**config.mk**
```make
export PLATFORM = ihp-sg13g2
export DESIGN_NAME = spi_debug_bus_bridge
export DESIGN_NICKNAME = d
export VERILOG_FILES = /design/src/rtl/spi_debug_bus_pkg.sv /design/src/rtl/dbg_cmd_fifo.sv /design/src/rtl/spi_debug_bus_bridge.sv
export SDC_FILE = /design/constraint.sdc
export NUM_CORES = 1
export LEC_CHECK = 0
export ABC_AREA = 1
export BUFFER_PORTS_ARGS = -buffer_cell sg13g2_buf_2
export CELL_PAD_IN_SITES_DETAIL_PLACEMENT = 1
export CELL_PAD_IN_SITES_GLOBAL_PLACEMENT = 1
export CORE_ASPECT_RATIO = 0.6
export CORE_UTILIZATION = 40
export CTS_BUF_LIST = sg13g2_buf_4 sg13g2_buf_8
export DETAILED_ROUTE_END_ITERATION = 7
export PLACE_DENSITY = 0.77
export SLEW_MARGIN = 30
export SYNTH_ARGS = -nofsm -noshare
export SYNTH_HDL_FRONTEND = slang
export SYNTH_SLANG_ARGS = --single-unit
```
**constraint.sdc**
```tcl
create_clock -name sys_clk -period 2.8 [get_ports sys_clk]
set_clock_uncertainty 0.05 [all_clocks]
set_input_delay 0.14 -clock sys_clk [delete_from_list [all_inputs] [get_ports sys_clk]]
set_output_delay 0.14 -clock sys_clk [all_outputs]
set_load 0.005 [all_outputs]
```
**src/rtl/spi_debug_bus_pkg.sv**
```systemverilog
`default_nettype none
// ============================================================================
// Module      : spi_debug_bus_pkg
// Description : Shared register map, FSM states and command type for the
//               SPI debug-to-system-bus bridge.
// Revision    : 1.0 - initial release
// ============================================================================
package spi_debug_bus_pkg;

    // Debug register byte offsets (little-endian words)
    localparam logic [7:0] REG_ADDR0 = 8'h00;
    localparam logic [7:0] REG_DATA0 = 8'h04;
    localparam logic [7:0] REG_DATA3 = 8'h07;
    localparam logic [7:0] REG_CTRL  = 8'h08;

    // CTRL register bit positions
    localparam int CTRL_AUTOINC_BIT = 0;
    localparam int CTRL_FLUSH_BIT   = 1;

    // Bus master states
    typedef enum logic [0:0] {
        ST_IDLE = 1'b0,
        ST_REQ  = 1'b1
    } bus_state_t;

    // One queued bus write
    typedef struct packed {
        logic [31:0] addr;
        logic [31:0] data;
    } dbg_cmd_t;

    // Replace byte idx of a 32-bit word
    function automatic logic [31:0] byte_merge(
        input logic [31:0] word,
        input logic [1:0]  idx,
        input logic [7:0]  new_byte
    );
        logic [31:0] merged;
        merged = word;
        merged[{idx, 3'b000} +: 8] = new_byte;
        return merged;
    endfunction

endpackage
`default_nettype wire

```
**src/rtl/dbg_cmd_fifo.sv**
```systemverilog
`default_nettype none
// ============================================================================
// Module      : dbg_cmd_fifo
// Description : Synchronous command FIFO (64-bit entries). A push on a full
//               FIFO is accepted when a pop happens on the same edge. Flush
//               discards every queued entry; an entry popped on the flush edge
//               has already been handed to the bus side and is unaffected.
// Revision    : 1.0 - initial release
// ============================================================================
module dbg_cmd_fifo
    import spi_debug_bus_pkg::*;
#(
    parameter int FIFO_DEPTH = 4
) (
    input  logic     clk,
    input  logic     rst,
    input  logic     i_push,
    input  dbg_cmd_t i_push_cmd,
    input  logic     i_pop,
    input  logic     i_flush_keep_head,
    output logic     o_full,
    output logic     o_empty,
    output dbg_cmd_t o_head
);

    localparam int c_PTR_W = $clog2(FIFO_DEPTH);

    // Pointers carry one wrap bit so full and empty are distinguishable
    logic [c_PTR_W:0] r_wr_ptr;
    logic [c_PTR_W:0] r_rd_ptr;
    dbg_cmd_t         r_mem [FIFO_DEPTH];

    logic w_empty;
    logic w_full;
    logic w_do_pop;
    logic w_do_push;

    assign w_empty   = (r_wr_ptr == r_rd_ptr);
    assign w_full    = (r_wr_ptr[c_PTR_W] != r_rd_ptr[c_PTR_W]) &&
                       (r_wr_ptr[c_PTR_W-1:0] == r_rd_ptr[c_PTR_W-1:0]);
    assign w_do_pop  = i_pop & ~w_empty;
    assign w_do_push = i_push & (~w_full | w_do_pop) & ~i_flush_keep_head;

    assign o_full  = w_full;
    assign o_empty = w_empty;
    assign o_head  = r_mem[r_rd_ptr[c_PTR_W-1:0]];

    // Pointer maintenance: flush collapses the read pointer onto the write pointer
    always_ff @(posedge clk or posedge rst) begin
        if (rst) begin
            r_wr_ptr <= '0;
            r_rd_ptr <= '0;
        end else if (i_flush_keep_head) begin
            r_rd_ptr <= r_wr_ptr;
        end else begin
            if (w_do_push) r_wr_ptr <= r_wr_ptr + 1'b1;
            if (w_do_pop)  r_rd_ptr <= r_rd_ptr + 1'b1;
        end
    end

    // Storage array write port (contents need no reset, pointers gate validity)
    always_ff @(posedge clk) begin
        if (w_do_push) r_mem[r_wr_ptr[c_PTR_W-1:0]] <= i_push_cmd;
    end

endmodule
`default_nettype wire

```
**src/rtl/spi_debug_bus_bridge.sv**
```systemverilog
`default_nettype none
// ============================================================================
// Module      : spi_debug_bus_bridge
// Description : Assembles byte-wide SPI debug register writes into 32-bit
//               address/data words, queues committed commands and replays
//               them as req/ack bus writes.
// Revision    : 1.0 - initial release
// ============================================================================
module spi_debug_bus_bridge
    import spi_debug_bus_pkg::*;
#(
    parameter int FIFO_DEPTH = 4
) (
    input  logic        sys_clk,
    input  logic        sys_rst_i,
    input  logic        sys_wr_i,
    input  logic [7:0]  sys_waddr_i,
    input  logic [7:0]  sys_wdata_i,
    output logic        bus_req_o,
    output logic [31:0] bus_addr_o,
    output logic [31:0] bus_wdata_o,
    input  logic        bus_ack_i,
    output logic        busy_o,
    output logic [7:0]  drop_count_o
);

    logic [31:0] r_addr;
    logic [31:0] r_data;
    logic        r_autoinc;
    logic [7:0]  r_drop_count;

    bus_state_t  r_state;
    logic        r_bus_req;
    logic [31:0] r_bus_addr;
    logic [31:0] r_bus_wdata;

    logic        w_wr_addr;
    logic        w_wr_data;
    logic        w_commit;
    logic        w_wr_ctrl;
    logic        w_flush;
    logic [31:0] w_data_next;
    dbg_cmd_t    w_push_cmd;
    logic        w_pop;
    logic        w_drop;
    logic        w_fifo_full;
    logic        w_fifo_empty;
    dbg_cmd_t    w_fifo_head;

    // Register decode
    assign w_wr_addr   = sys_wr_i && (sys_waddr_i[7:2] == REG_ADDR0[7:2]);
    assign w_wr_data   = sys_wr_i && (sys_waddr_i[7:2] == REG_DATA0[7:2]);
    assign w_commit    = sys_wr_i && (sys_waddr_i == REG_DATA3);
    assign w_wr_ctrl   = sys_wr_i && (sys_waddr_i == REG_CTRL);
    assign w_flush     = w_wr_ctrl && sys_wdata_i[CTRL_FLUSH_BIT];
    assign w_data_next = byte_merge(r_data, sys_waddr_i[1:0], sys_wdata_i);

    // The committed entry carries the pre-increment address and the new top byte
    assign w_push_cmd = '{addr: r_addr, data: w_data_next};

    // The head leaves the FIFO when it is latched onto the bus, so the
    // in-flight write occupies the bus registers rather than a FIFO slot
    assign w_pop  = (r_state == ST_IDLE) && !w_fifo_empty;
    assign w_drop = w_commit && w_fifo_full && !w_pop;

    dbg_cmd_fifo #(
        .FIFO_DEPTH (FIFO_DEPTH)
    ) u_cmd_fifo (
        .clk               (sys_clk),
        .rst               (sys_rst_i),
        .i_push            (w_commit),
        .i_push_cmd        (w_push_cmd),
        .i_pop             (w_pop),
        .i_flush_keep_head (w_flush),
        .o_full            (w_fifo_full),
        .o_empty           (w_fifo_empty),
        .o_head            (w_fifo_head)
    );

    // Debug-visible ADDR/DATA/CTRL registers, including address auto-increment
    always_ff @(posedge sys_clk or posedge sys_rst_i) begin
        if (sys_rst_i) begin
            r_addr    <= '0;
            r_data    <= '0;
            r_autoinc <= 1'b0;
        end else begin
            if (w_wr_addr) r_addr <= byte_merge(r_addr, sys_waddr_i[1:0], sys_wdata_i);
            if (w_wr_data) r_data <= w_data_next;
            if (w_commit && r_autoinc) r_addr <= r_addr + 32'd4;
            if (w_wr_ctrl) r_autoinc <= sys_wdata_i[CTRL_AUTOINC_BIT];
        end
    end

    // Saturating count of commits rejected because the FIFO was full
    always_ff @(posedge sys_clk or posedge sys_rst_i) begin
        if (sys_rst_i) begin
            r_drop_count <= '0;
        end else if (w_drop && (r_drop_count != 8'hFF)) begin
            r_drop_count <= r_drop_count + 8'd1;
        end
    end

    // Bus master: latch the FIFO head, hold the request until acknowledged
    always_ff @(posedge sys_clk or posedge sys_rst_i) begin
        if (sys_rst_i) begin
            r_state     <= ST_IDLE;
            r_bus_req   <= 1'b0;
            r_bus_addr  <= '0;
            r_bus_wdata <= '0;
        end else begin
            case (r_state)
                ST_IDLE: begin
                    if (!w_fifo_empty) begin
                        r_bus_addr  <= w_fifo_head.addr;
                        r_bus_wdata <= w_fifo_head.data;
                        r_bus_req   <= 1'b1;
                        r_state     <= ST_REQ;
                    end
                end
                ST_REQ: begin
                    if (bus_ack_i) begin
                        r_bus_req <= 1'b0;
                        r_state   <= ST_IDLE;
                    end
                end
                default: begin
                    r_bus_req <= 1'b0;
                    r_state   <= ST_IDLE;
                end
            endcase
        end
    end

    assign bus_req_o    = r_bus_req;
    assign bus_addr_o   = r_bus_addr;
    assign bus_wdata_o  = r_bus_wdata;
    assign busy_o       = r_bus_req | ~w_fifo_empty;
    assign drop_count_o = r_drop_count;

endmodule
`default_nettype wire
```
Yosys cells after proc, flatten, opt, wreduce, memory -nomap -nowiden
Memory sizes are Yosys's and may differ from the RTL's. A register that Yosys moved wholly into a read port is not among the register bits.
Cells that the tools add are included.
Widths: inputs -> output; s select.
Word-level totals
  bits in registers: 81
  memory bits (writable): 256
  input port bits: 20
  output and inout port bits: 74
  word-level logic and storage cells: 67
  memories kept: 1
Cells by class
  $add $sub $neg: 5
  equal/unequal tests: 9
  shift operators: 2
  multiplexer cells: 14
  bitwise logic cells: 9
  reductions and logical operators: 19
Memory list
  u_cmd_fifo.r_mem: words 4, bits a word 64, read ports 1, clocked after memory_dff 1, write ports 1, line dbg_cmd_fifo.sv:31  | dbg_cmd_t r_mem [FIFO_DEPTH];
Operator list (number)
  $bwmux 32: 2
  $mux 32: 2
  $add 32x3->32 const B: 1
  $shift 8x7->32 const A: 1
  $shiftx 8x7->32: 1
  $logic_and 1x1->1: 11
  $add 8x1->8 const B: 1
  $eq 8x3->1 const B: 1
  $eq 8x4->1 const B: 1
  $ne 8x8->1 const B: 1
  $neg 5->7: 1
  $add 3x1->3 const B: 2
  $eq 6x1->1 const B: 1
  $logic_not 6->1: 1
  $mux 1: 6
  $mux 3: 2
  $reduce_and 2->1: 3
  $ne 2x2->1 const B: 2
  $not 1->1: 4
  $pmux 1 s2: 2
  $reduce_bool 2->1: 2
  $and 1x1->1: 3
  $eq 3x3->1: 1
  $eq 2x2->1: 1
  other kinds (3): 5

Depth between registers and ports, before layout
Gate-level depths: netlist of the first run.
  depth after elaboration: 9
  gate-level depth with buffers: 17
  depth with buffers taken out: 16

Hierarchy
A second synthesis of the first run with hierarchy kept.
Second synthesis, totals
  cells, all modules: 2119
  area, all modules: 36912.6 um2
Modules (own cells, without submodules)
  dbg_cmd_fifo: instances 1, cells an instance 1497, area an instance 25350.1 um2
  spi_debug_bus_bridge: instances 1, cells an instance 622, area an instance 11562.5 um2

Least setup slack after synthesis of the first run
No wires, ideal clock.
  kind: register -> register
  from: register r_addr[4]
  to: register r_addr[28]
  setup time: 0.124 ns
  arrival: 1.911 ns
  data required time: 2.626 ns
  path slack: 0.715 ns
  cell stages (with the launch flop): 18
  buffers on the path: 1
  period minus slack after synthesis: 2.085 ns
  path through: dfrbpq_1 -> inv_2 -> nor3_2 -> nand4_1 -> nor3_2 -> nand4_1 -> buf_4 -> nor3_2 -> nand4_1 -> nor3_2 -> nand4_1 -> nor2_1 -> nand2_2 -> nor2_1 -> nand2_1 -> nand2_1 -> nand2_1 -> a21oi_1
Between the ends
  word-level cells in the longest chain between the ends: 2
Ends and longest elaborated chain
  from (decl): line spi_debug_bus_bridge.sv:27  | logic [31:0] r_addr;
  from (signal assigned): line spi_debug_bus_bridge.sv:87  | if (w_wr_addr) r_addr <= byte_merge(r_addr, sys_waddr_i[1:0], sys_wdata_i);
  from (signal assigned): line spi_debug_bus_bridge.sv:89  | if (w_commit && r_autoinc) r_addr <= r_addr + 32'd4;
  $add 32x3->32: line spi_debug_bus_bridge.sv:89
  $mux 32: line spi_debug_bus_bridge.sv:89
No other way between the ends.
A chain may end at the register's enable or synchronous reset.

Worst setup path in the final report of the first run
Same ends and word-level chain as after synthesis.

==> out/summary.txt, run 1 <==
outcome = finished, final reports clean
RSZ-0062 raised after global routing = false
fillers = 5320
remaining routing DRC violations = 0
Setup violations, final = 0
clk buf depth = 3
vias in the first global route = 15.4k
CTS tree = done
gr usage total = 8.99%
cells along the critical path = inv_2, nor3_2, nand4_1, buf_2, nor3_2, nand4_1, nor3_2, nand4_1, nor3_2, nand4_1, nor2_1, nand2_2, nor2_1, nand2_1, nand2_1, nand2_1, a21oi_1
Max rail drop VDD = 5890 uV
Reg2Reg Launch Point = r_addr[4]$_DFFE_PP0P_
pwr/cell area = 387 nW/um^2
fmax = 395 MHz
Slew Viols, Final = 0
Worst-path clk slew = 0.03 ns
largest net degree at the start of global routing = 9
Cells after Synth = 1835
die span in y = 255 um
Core ar. = 78700 um^2
Via Count = 14.1k
placement row count = 57
clock sink count = 401
Leakage Power = 2550 nW
Root Buffer = buf_8
Syn Area/Cell = 17.5 um^2
CP max stage delay = 0.25 ns
Starting Density = 40.8%
Most used DFF post-synth = dfrbpq_1
CP startpoint kind = register
Worst Tran Pin Value = 0.611 ns
Die ar. = 102000 um^2
Min-Delay Path Class = in -> async
Compound-Gate Fraction of Synth Area = 17.7%
post-route minimum period = 2.53 ns
most frequent cells in the layout = dfrbpq_1, o21ai_1, nand2_1
Crit. End Element = register
hpwl dp = 56200 um
CTS resizes = 0
final WL = 71200 um
Metal4 Routed Length = 990 um
die width = 401 um
GRT overflow = 0
synth warn = 1
sequential share of the synthesized area = 61.1%
Area Overhead vs Synth = 15.9%
Synth Register Bits = 401
Antenna Cells = 0
1st-iter DRT viols = 530
setup TNS = 0 ns
IO buf count = 93
fraction of layout cells with a size suffix above 1 = 8.34%
period utilisation layout = 90.3%
Max Cap Violations = 0
Placed Cells = 2280
post-synthesis mux area share = 1.86%
drt via density = 6.00
top routing layer in use = Metal5
relative slew slack = 75.6%
worst-path maximum fanout = 6
Distinct cells, synth = 27
worst r2r dst = r_addr[28]$_DFFE_PP0P_
final net count = 2366
post-synthesis simple-gate area fraction = 14.4%
CTS Buf Count = 60
Worst R2R Setup Slack = 0.27 ns
post-synthesis xor/xnor area fraction = 0.632%
gpl congestion = 0.483
Worst EP required = 2.95 ns
classification of the worst setup path = reg -> reg
antenna-violating nets left = 0
Avg WL per Cell = 30.3 um
R2R cell count = 17
routed length on Metal2 = 36300 um
well tap count = 0
Post-Syn Area = 32100 um^2
TritonRoute pass-1 iters = 5
post-route insts no fill = 2351
first-pass GRT wire length = 109000 um
max-fanout violation count = 0
H-tree depth = 3
Clock Latency Late Sink = 0.32 ns
DR WL Metal3 = 33400 um
initial antenna violation count = 0
slowest CP cell = nand4_1
# IOs = 94
Hold Violations, Final = 0
largest family of logic cells by synthesized area = compound AO/OA/AOI/OAI gates
Critical Path AT = 2.67 ns
commonest non-fill, non-tap cell in the layout = dfrbpq_1
==> Yosys cell counts, types with 6 or more instances <==
| library cell | instances | area share [%] |
|---|---|---|
| a21oi_1 | 97 | 2.7 |
| nor3_2 | 6 | 0.30 |
| dfrbpq_1 | 401 | 61 |
| a22oi_1 | 83 | 2.8 |
| nand4_1 | 6 | 0.20 |
| xnor2_1 | 10 | 0.45 |
| nand2b_1 | 99 | 2.8 |
| mux2_1 | 33 | 1.9 |
| nor2_1 | 73 | 1.6 |
| o21ai_1 | 380 | 11 |
| nand3_1 | 53 | 1.5 |
| a21o_1 | 35 | 1.4 |
| buf_1 | 129 | 2.9 |
| inv_1 | 74 | 1.3 |
| nand2_1 | 331 | 7.5 |
==> registers in the layout, indices dropped and copies added, names as in the netlist, 3 cells and up <==
signal and cells:
u_cmd_fifo.r_mem 256, bus_addr_o 32, bus_wdata_o 32, r_addr 32, r_data 32, drop_count_o 8, u_cmd_fifo.r_rd_ptr 3, u_cmd_fifo.r_wr_ptr 3
==> metal layers <==
metal | up-vias | global-route usage (%)
Metal1 | 7337 | -
Metal2 | 6583 | 20.3
Metal3 | 164 | 15.7
Metal4 | 16 | 0.0946
Metal5 | - | 0.204
==> worst max-delay path: cells and delay by family (launching register included) <==
family | cells | cell delay (ns)
buffers and inverters | 2 | 0.20
DFF | 1 | 0.22
and+or+nand+nor | 14 | 1.85
AOI/OAI and AO/OA | 1 | 0.06
==> worst max-delay path by stage <==
stage	startpoint	endpoint	cells after the start
2_1_floorplan	r_addr[4]$_DFFE_PP0P_	r_addr[28]$_DFFE_PP0P_	17
3_3_place_gp	r_addr[4]$_DFFE_PP0P_	r_addr[28]$_DFFE_PP0P_	16
3_5_place_dp	r_addr[4]$_DFFE_PP0P_	r_addr[28]$_DFFE_PP0P_	16
4_1_cts	r_addr[4]$_DFFE_PP0P_	r_addr[28]$_DFFE_PP0P_	16
5_1_grt	r_addr[4]$_DFFE_PP0P_	r_addr[28]$_DFFE_PP0P_	17
6_report	r_addr[4]$_DFFE_PP0P_	r_addr[28]$_DFFE_PP0P_	17
==> metrics by stage <==
| stage | total power (W) | cell area (um^2) | util [%] | hold WS (ns) | setup slack (ns) |
|---|---|---|---|---|---|
| 2_1_floorplan | 0.0102 | 34000 | - | 0.164 | 0.715 |
| 3_3_place_gp | 0.0113 | 35600 | 45.3 | 0.225 | 0.417 |
| 3_5_place_dp | 0.0114 | 35600 | 45.3 | 0.228 | 0.249 |
| 4_1_cts | 0.0145 | 37200 | 47.3 | 0.0235 | 0.229 |
| 5_1_grt | 0.0150 | 37200 | 47.3 | 0.0246 | 0.0171 |
| 6_report | 0.0144 | 37200 | 47.3 | 0.0462 | 0.271 |
==> area by class of cell <==
| class | count | area, um^2 | share of cell area (%) |
|---|---|---|---|
| multi-input cells | 1224 | 11100 | 29.8 |
| clock buffers | 65 | 1530 | 4.12 |
| tie cells | 256 | 1860 | 4.99 |
| inverters | 78 | 434 | 1.16 |
| flip-flops and latches | 401 | 19600 | 52.8 |
| clock inverters | 2 | 23.6 | 0.0633 |
| repair buffers | 325 | 2650 | 7.12 |
==> logic make-up after synthesis <==
| logic type | count (synthesis) |
|---|---|
| and+or+nand+nor | 582 |
| AOI/OAI and AO/OA | 595 |
| buffers and inverters | 209 |
| xor gates and xnor gates | 14 |
| muxes | 33 |
| DFF | 401 |
| other | 1 |
==> power by group <==
group	internal [W]	total, W	switching, W
Combinational	0.000985	0.00254	0.00155
Clock	0.00171	0.00316	0.00145
Sequential	0.00850	0.00869	0.000188
Total	0.0112	0.0144	0.00319
==> repair_timing <==
| item | 4_1_cts | 5_1_grt |
|---|---|---|
| endpoints found under the setup margin | 0 | 2 |
| endpoints found under the hold margin | 3 | 0 |
| hold buffers | 2 | 0 |
| setup buffers | 0 | 2 |
Power figures use the tool's default switching activity.
==> run 2: changes to the inputs <==
--- a/config.mk
+++ b/config.mk
@@ -13,7 +13,7 @@
 export CORE_UTILIZATION = 40
 export CTS_BUF_LIST = sg13g2_buf_4 sg13g2_buf_8
 export DETAILED_ROUTE_END_ITERATION = 7
-export PLACE_DENSITY = 0.77
+export PLACE_DENSITY = 0.74
 export SLEW_MARGIN = 30
 export SYNTH_ARGS = -nofsm -noshare
 export SYNTH_HDL_FRONTEND = slang
==> constraint.sdc (replaced) <==
create_clock -name sys_clk -period 3.2 [get_ports sys_clk]
set_clock_uncertainty 0.05 [all_clocks]
set_input_delay 0.16 -clock sys_clk [delete_from_list [all_inputs] [get_ports sys_clk]]
set_output_delay 0.16 -clock sys_clk [all_outputs]
set_load 0.005 [all_outputs]
==> out/summary.txt, run 2 (synthesis results as in run 1) <==
outcome = finished, final reports clean
Root Buffer = buf_8
Antenna Cells = 0 (unchanged)
R2R cell count = 16 (-1)
Metal4 Routed Length = 970 um (-2.0%)
Hold Path Depth = 3
Max Cap Violations = 0 (unchanged)
Avg WL per Cell = 30.2 um (-0.13%)
remaining routing DRC violations = 0 (unchanged)
classification of the worst setup path = reg -> reg
Worst Tran Pin Value = 0.524 ns (-0.0871 ns)
clock sink count = 401 (unchanged)
Critical Path AT = 2.80 ns (+0.13 ns)
Slew Viols, Final = 0 (unchanged)
CP Buf/Inv Count = 2 (unchanged)
vias in the first global route = 15.2k (-1.3%)
routed length on Metal2 = 35600 um (-1.9%)
Area Overhead vs Synth = 15.4%
die width = 401 um (unchanged)
Worst R2R Setup Slack = 0.56 ns (+0.29 ns)
CTS tree = done
IO buf count = 93 (unchanged)
period utilisation layout = 82.4% (-7.9 points)
largest net degree at the start of global routing = 9 (unchanged)
relative slew slack = 79.1% (+3.5 points)
Worst-path clk slew = 0.03 ns (about the same)
critical path's top delay family = simple AND/OR/NAND/NOR gates
pwr/cell area = 340 nW/um^2 (-12%)
clk buf depth = 3 (unchanged)
drt via density = 5.97 (-0.42%)
RSZ-0062 raised after global routing = false
DR WL Metal3 = 33700 um (+1.1%)
cells along the critical path = inv_2, nor3_2, nand4_1, nor3_2, nand4_1, buf_1, nor3_2, nand4_1, nor3_2, nand4_1, nor3_2, nand3_1, nand2_1, nand3_1, nand2_1, nand2_1
Core ar. = 78700 um^2 (unchanged)
Clock Latency Late Sink = 0.33 ns (about the same)
final net count = 2353 (-0.55%)
TritonRoute pass-1 iters = 4 (-1)
placement row count = 57 (unchanged)
hpwl dp = 55100 um (-1.9%)
most frequent cells in the layout = dfrbpq_1, o21ai_1, nand2_1
setup TNS = 0 ns (unchanged)
post-route minimum period = 2.64 ns (+0.108 ns)
CP startpoint kind = register
CTS Buf Count = 60 (unchanged)
well tap count = 0 (unchanged)
CP max stage delay = 0.27 ns (+0.02 ns)
gpl congestion = 0.466 (-3.5%)
Min-Delay Path Class = in -> reg
worst-path maximum fanout = 6 (unchanged)
CTS resizes = 0 (unchanged)
Crit. End Element = register
gr usage total = 8.96% (-0.031 points)
fmax = 379 MHz (-4.1%)
die span in y = 255 um (unchanged)
first-pass GRT wire length = 109000 um (-0.34%)
commonest non-fill, non-tap cell in the layout = dfrbpq_1
Worst EP required = 3.36 ns (+0.41 ns)
max-fanout violation count = 0 (unchanged)
antenna-violating nets left = 0 (unchanged)
Via Count = 14.0k (-0.97%)
Max rail drop VDD = 10200 uV (+73%)
H-tree depth = 3 (unchanged)
slowest CP cell = nand4_1
GRT overflow = 0 (unchanged)
Setup violations, final = 0 (unchanged)
final WL = 70700 um (-0.68%)
max reg flops = 256 (unchanged)
1st-iter DRT viols = 652 (+23%)
post-layout util = 47.1% (-0.18 points)
Starting Density = 40.8% (unchanged)
fraction of layout cells with a size suffix above 1 = 8.04% (-0.30 points)
Leakage Power = 2550 nW (+0.19%)
Hold Violations, Final = 0 (unchanged)
most used cell, CP = nor3_2
Crit path depth = 16 (-1)
initial antenna violation count = 0 (unchanged)
# IOs = 94 (unchanged)
Die ar. = 102000 um^2 (unchanged)
[run 2: cell types whose count changed in the layout (fill, tap and decap cells not counted), sizes merged]
cell / before / now
buf: 388 / 376
dlygate4sd3: 2 / 1
[run 2: worst min-delay path, cell delays in order]
cell     delay (ns)
buf_2          0.08
a21oi_1        0.10
a21oi_1        0.07
[run 2: worst paths after layout]
path,startpoint,endpoint
max reg2reg,r_addr[4]$_DFFE_PP0P_,r_addr[31]$_DFFE_PP0P_
max,r_addr[4]$_DFFE_PP0P_,r_addr[31]$_DFFE_PP0P_
max in group asynchronous,sys_rst_i,r_addr[8]$_DFFE_PP0P_
min in group asynchronous,sys_rst_i,bus_addr_o[22]$_DFFE_PP0P_
min,sys_wdata_i[4],r_addr[28]$_DFFE_PP0P_
min reg2reg,u_cmd_fifo.r_mem[0][23]$_DFFE_PP_,u_cmd_fifo.r_mem[0][23]$_DFFE_PP_
[run 2: timing repair]
item                       4_1_cts  5_1_grt
hold buffers                     1        0
setup buffers                    0        0
hold endpoints to repair         2        0
setup endpoints to repair        0        0
[run 2: layout make-up]
cell class	instances	area (um^2)
fill	5323	41600
clock inverter	2	23.6
clock buffer	65	1530
timing repair buffer	312	2510
tie	256	1860
sequential	401	19600
inverter	78	432
multi-input combinational	1224	11100
[run 2: report_power, final]
part | internal, W | total [W] | switching, W
Clock | 0.00150 | 0.00281 | 0.00131
Combinational | 0.000860 | 0.00221 | 0.00135
Sequential | 0.00744 | 0.00760 | 0.000159
[run 2: metrics by stage]
step                      instances  hold slack [ns]  total power (W)  setup slack [ns]  area, um^2
after floorplan                2090            0.184          0.00893             0.309       34000
after global placement         2270            0.225          0.00986             0.718       35500
after detailed placement       2270            0.229          0.00991             0.603       35500
after CTS                      2338           0.0402           0.0127             0.588       37100
after global routing           2338           0.0354           0.0131             0.286       37100
final                          2338           0.0704           0.0126             0.563       37100
[run 2: layer usage]
metal,global-route usage (%),vias up,share of wire [%]
Metal3,15.9,151,48
Metal1,-,7304,-
Metal4,0.0535,10,1.4
Metal2,20.1,6498,50
Metal5,0.154,-,0.50
==> run 3: changes to the inputs <==
--- a/config.mk
+++ b/config.mk
@@ -5,7 +5,7 @@
 export SDC_FILE = /design/constraint.sdc
 export NUM_CORES = 1
 export LEC_CHECK = 0
-export ABC_AREA = 1
+export ABC_AREA = 0
 export BUFFER_PORTS_ARGS = -buffer_cell sg13g2_buf_2
 export CELL_PAD_IN_SITES_DETAIL_PLACEMENT = 1
 export CELL_PAD_IN_SITES_GLOBAL_PLACEMENT = 1
@@ -13,7 +13,7 @@
 export CORE_UTILIZATION = 40
 export CTS_BUF_LIST = sg13g2_buf_4 sg13g2_buf_8
 export DETAILED_ROUTE_END_ITERATION = 7
-export PLACE_DENSITY = 0.74
+export PLACE_DENSITY = 0.75
 export SLEW_MARGIN = 30
 export SYNTH_ARGS = -nofsm -noshare
 export SYNTH_HDL_FRONTEND = slang
==> constraint.sdc (replaced) <==
create_clock -name sys_clk -period 2.2 [get_ports sys_clk]
set_clock_uncertainty 0.05 [all_clocks]
set_input_delay 0.11 -clock sys_clk [delete_from_list [all_inputs] [get_ports sys_clk]]
set_output_delay 0.11 -clock sys_clk [all_outputs]
set_load 0.005 [all_outputs]
==> out/summary.txt, run 3 <==
outcome = finished, final reports clean
die width = 409 um (+2.1%)
vias in the first global route = 14.2k (-6.6%)
CP Buf/Inv Count = 3 (+1)
CTS Buf Count = 60 (unchanged)
gr usage total = 8.22% (-0.74 points)
worst-path maximum fanout = 8 (+2)
initial antenna violation count = 0 (unchanged)
well tap count = 0 (unchanged)
Antenna Cells = 0 (unchanged)
# Post-CTS Setup Buffers = 0 (unchanged)
count leader, synth = dfrbpq_1
IO buf count = 93 (unchanged)
slowest CP cell = nand4_1
Root Buffer = buf_8
routed length on Metal2 = 33900 um (-4.8%)
crit path from = u_cmd_fifo.r_rd_ptr[0]$_DFFE_PP0P_
Core ar. = 83400 um^2 (+6.0%)
# IOs = 94 (unchanged)
Starting Density = 40.3% (-0.50 points)
Critical Path AT = 2.06 ns (-0.74 ns)
Avg WL per Cell = 33.2 um (+9.8%)
top routing layer in use = Metal5
clock sink count = 401 (unchanged)
classification of the worst setup path = reg -> reg
Die ar. = 106000 um^2 (+4.1%)
max-fanout violation count = 0 (unchanged)
final net count = 2058 (-13%)
die span in y = 260 um (+2.0%)
Distinct cells, synth = 35 (+30%)
total power = 0.0170 W (+35%)
Leakage Power = 2880 nW (+13%)
Most used DFF post-synth = dfrbpq_1
TritonRoute pass-1 iters = 5 (+1)
Min-Delay Path Class = in -> reg
Worst-path clk slew = 0.04 ns (about the same)
Cells after Synth = 1574 (-14%)
Synth area leaders = dfrbpq_1, mux4_1, mux2_1
DR WL Metal3 = 32800 um (-2.8%)
H-tree depth = 3 (unchanged)
Via Count = 12.9k (-7.9%)
Synth area leader = dfrbpq_1
hpwl dp = 52100 um (-5.5%)
WHS = 0.0281 ns (-0.0423 ns)
CTS resizes = 0 (unchanged)
cells along the critical path = xnor2_1, nand4_1, nand4_1, buf_1, buf_1, buf_1, mux2_1
Syn Area/Cell = 21.4 um^2 (+22%)
Area Overhead vs Synth = 11.8%
remaining routing DRC violations = 0 (unchanged)
drt via density = 6.30 (+5.4%)
R2R cell count = 7 (-9)
Reg2Reg Launch Point = u_cmd_fifo.r_rd_ptr[0]$_DFFE_PP0P_
post-route minimum period = 1.90 ns (-0.740 ns)
Worst EP required = 2.36 ns (-1.00 ns)
GRT overflow = 0 (unchanged)
fraction of layout cells with a size suffix above 1 = 9.06% (+1.0 points)
gpl congestion = 0.467 (+0.17%)
relative slew slack = 77.8% (-1.3 points)
most used cell, CP = buf_1
first-pass GRT wire length = 104000 um (-4.2%)
fmax = 527 MHz (+39%)
Slew Viols, Final = 0 (unchanged)
Max Cap Violations = 0 (unchanged)
hold bufs inserted after CTS = 5 (+4)
antenna-violating nets left = 0 (unchanged)
commonest non-fill, non-tap cell in the layout = dfrbpq_1
sequential share of the synthesized area = 58.4% (-2.7 points)
CP startpoint kind = register
worst r2r dst = u_cmd_fifo.r_mem[0][60]$_DFFE_PP_
final WL = 67800 um (-4.0%)
Metal4 Routed Length = 1060 um (+9.3%)
RSZ-0062 raised after global routing = false
most frequent cells in the layout = dfrbpq_1, nand2_1, tiehi
Setup violations, final = 0 (unchanged)
synth warn = 1 (unchanged)
clk buf depth = 3 (unchanged)
CP max stage delay = 0.33 ns (+0.06 ns)
CTS tree = done
Design Area, Final = 37600 um^2 (+1.4%)
Crit. End Element = register
share of the synthesized area in the top cell type = 58.4% (-2.7 points)
largest net degree at the start of global routing = 9 (unchanged)
Worst Tran Pin Value = 0.558 ns (+0.0336 ns)
Worst R2R Setup Slack = 0.30 ns (-0.26 ns)
Crit path depth = 7 (-9)
pwr/cell area = 452 nW/um^2 (+33%)
Post-Syn Area = 33600 um^2 (+4.7%)
Critical Path Sink = u_cmd_fifo.r_mem[0][60]$_DFFE_PP_
Synth Register Bits = 401 (unchanged)
max reg flops = 256 (unchanged)
1st-iter DRT viols = 624 (-4.3%)
synth cell count leaders = dfrbpq_1, nand2_1, o21ai_1, mux2_1, mux4_1
Clock Latency Late Sink = 0.33 ns (about the same)
Max rail drop VDD = 5670 uV (-44%)
Hold Violations, Final = 0 (unchanged)
Post-DP Area = 36000 um^2 (+1.3%)
period utilisation layout = 86.2% (+3.8 points)
critical path's top delay family = buffers and inverters
placement row count = 59 (+3.5%)
setup TNS = 0 ns (unchanged)
## run 3: cell types whose count changed after synthesis, sizes merged, moves of 48 or more
cell,change
a21oi,-48
a22oi,-65
inv,-53
mux2,+101
mux4,+64
nand2,-77
nand2b,-91
o21ai,-127
## run 3: logic make-up (layout without fill, tap and decap cells)
| group | count (synthesis) | after routing | share of synthesized area, % |
|---|---|---|---|
| xor+xnor | 14 | 14 | 0.604 |
| other cells | 1 | 256 | 0.0216 |
| flops | 401 | 401 | 58.4 |
| buf+inv | 168 | 382 | 5.76 |
| mux | 198 | 198 | 14.5 |
| simple gates | 463 | 463 | 11.6 |
| compound gates | 329 | 329 | 9.14 |
## run 3: how the worst min path moves through the flow
stage	slack, ns	endpoint	startpoint	cells past startpoint
2_1_floorplan	0.14	r_state$_DFF_PP0_	bus_ack_i	1
3_3_place_gp	0.21	r_state$_DFF_PP0_	bus_ack_i	2
3_5_place_dp	0.22	bus_req_o$_DFFE_PP0P_	bus_ack_i	2
4_1_cts	0.005	r_addr[11]$_DFFE_PP0P_	sys_wdata_i[3]	3
5_1_grt	0.009	r_addr[11]$_DFFE_PP0P_	sys_wdata_i[3]	3
6_report	0.03	r_addr[11]$_DFFE_PP0P_	sys_wdata_i[3]	3
## run 3: where the power goes
part,internal [W],switching (W)
Clock,0.00218,0.00186
Sequential,0.0101,0.000120
Combinational,0.00169,0.00105
## run 3: layout make-up
| type | instances | area [um^2] |
|---|---|---|
| Multi-Input combinational cell | 1004 | 12000 |
| Sequential cell | 401 | 19600 |
| Clock inverter | 2 | 23.6 |
| Tie cell | 256 | 1860 |
| Timing Repair Buffer | 290 | 2380 |
| Fill cell | 5388 | 45800 |
| Clock buffer | 65 | 1530 |
| Inverter | 25 | 138 |
## run 3: worst register-to-register path: cells and delay by family, from the launching register on
kind,cells,stage delay [ns]
flops,1,0.28
mux,1,0.20
buf+inv,3,0.60
simple gates,2,0.51
xor+xnor,1,0.15
## run 3: stage by stage
step | cells | utilization [%] | setup slack [ns]
2_1_floorplan | 1829 | - | 0.570
3_3_place_gp | 1971 | 43.1 | 0.452
3_5_place_dp | 1971 | 43.1 | 0.316
4_1_cts | 2043 | 45.1 | 0.316
5_1_grt | 2043 | 45.1 | 0.138
6_report | 2043 | 45.1 | 0.303
## run 3: layer usage
| layer | vias up | GRT usage [%] |
|---|---|---|
| Metal1 | 6612 | - |
| Metal2 | 6117 | 18.3 |
| Metal3 | 133 | 14.7 |
| Metal4 | 2 | 0.125 |
| Metal5 | - | 0.00965 |
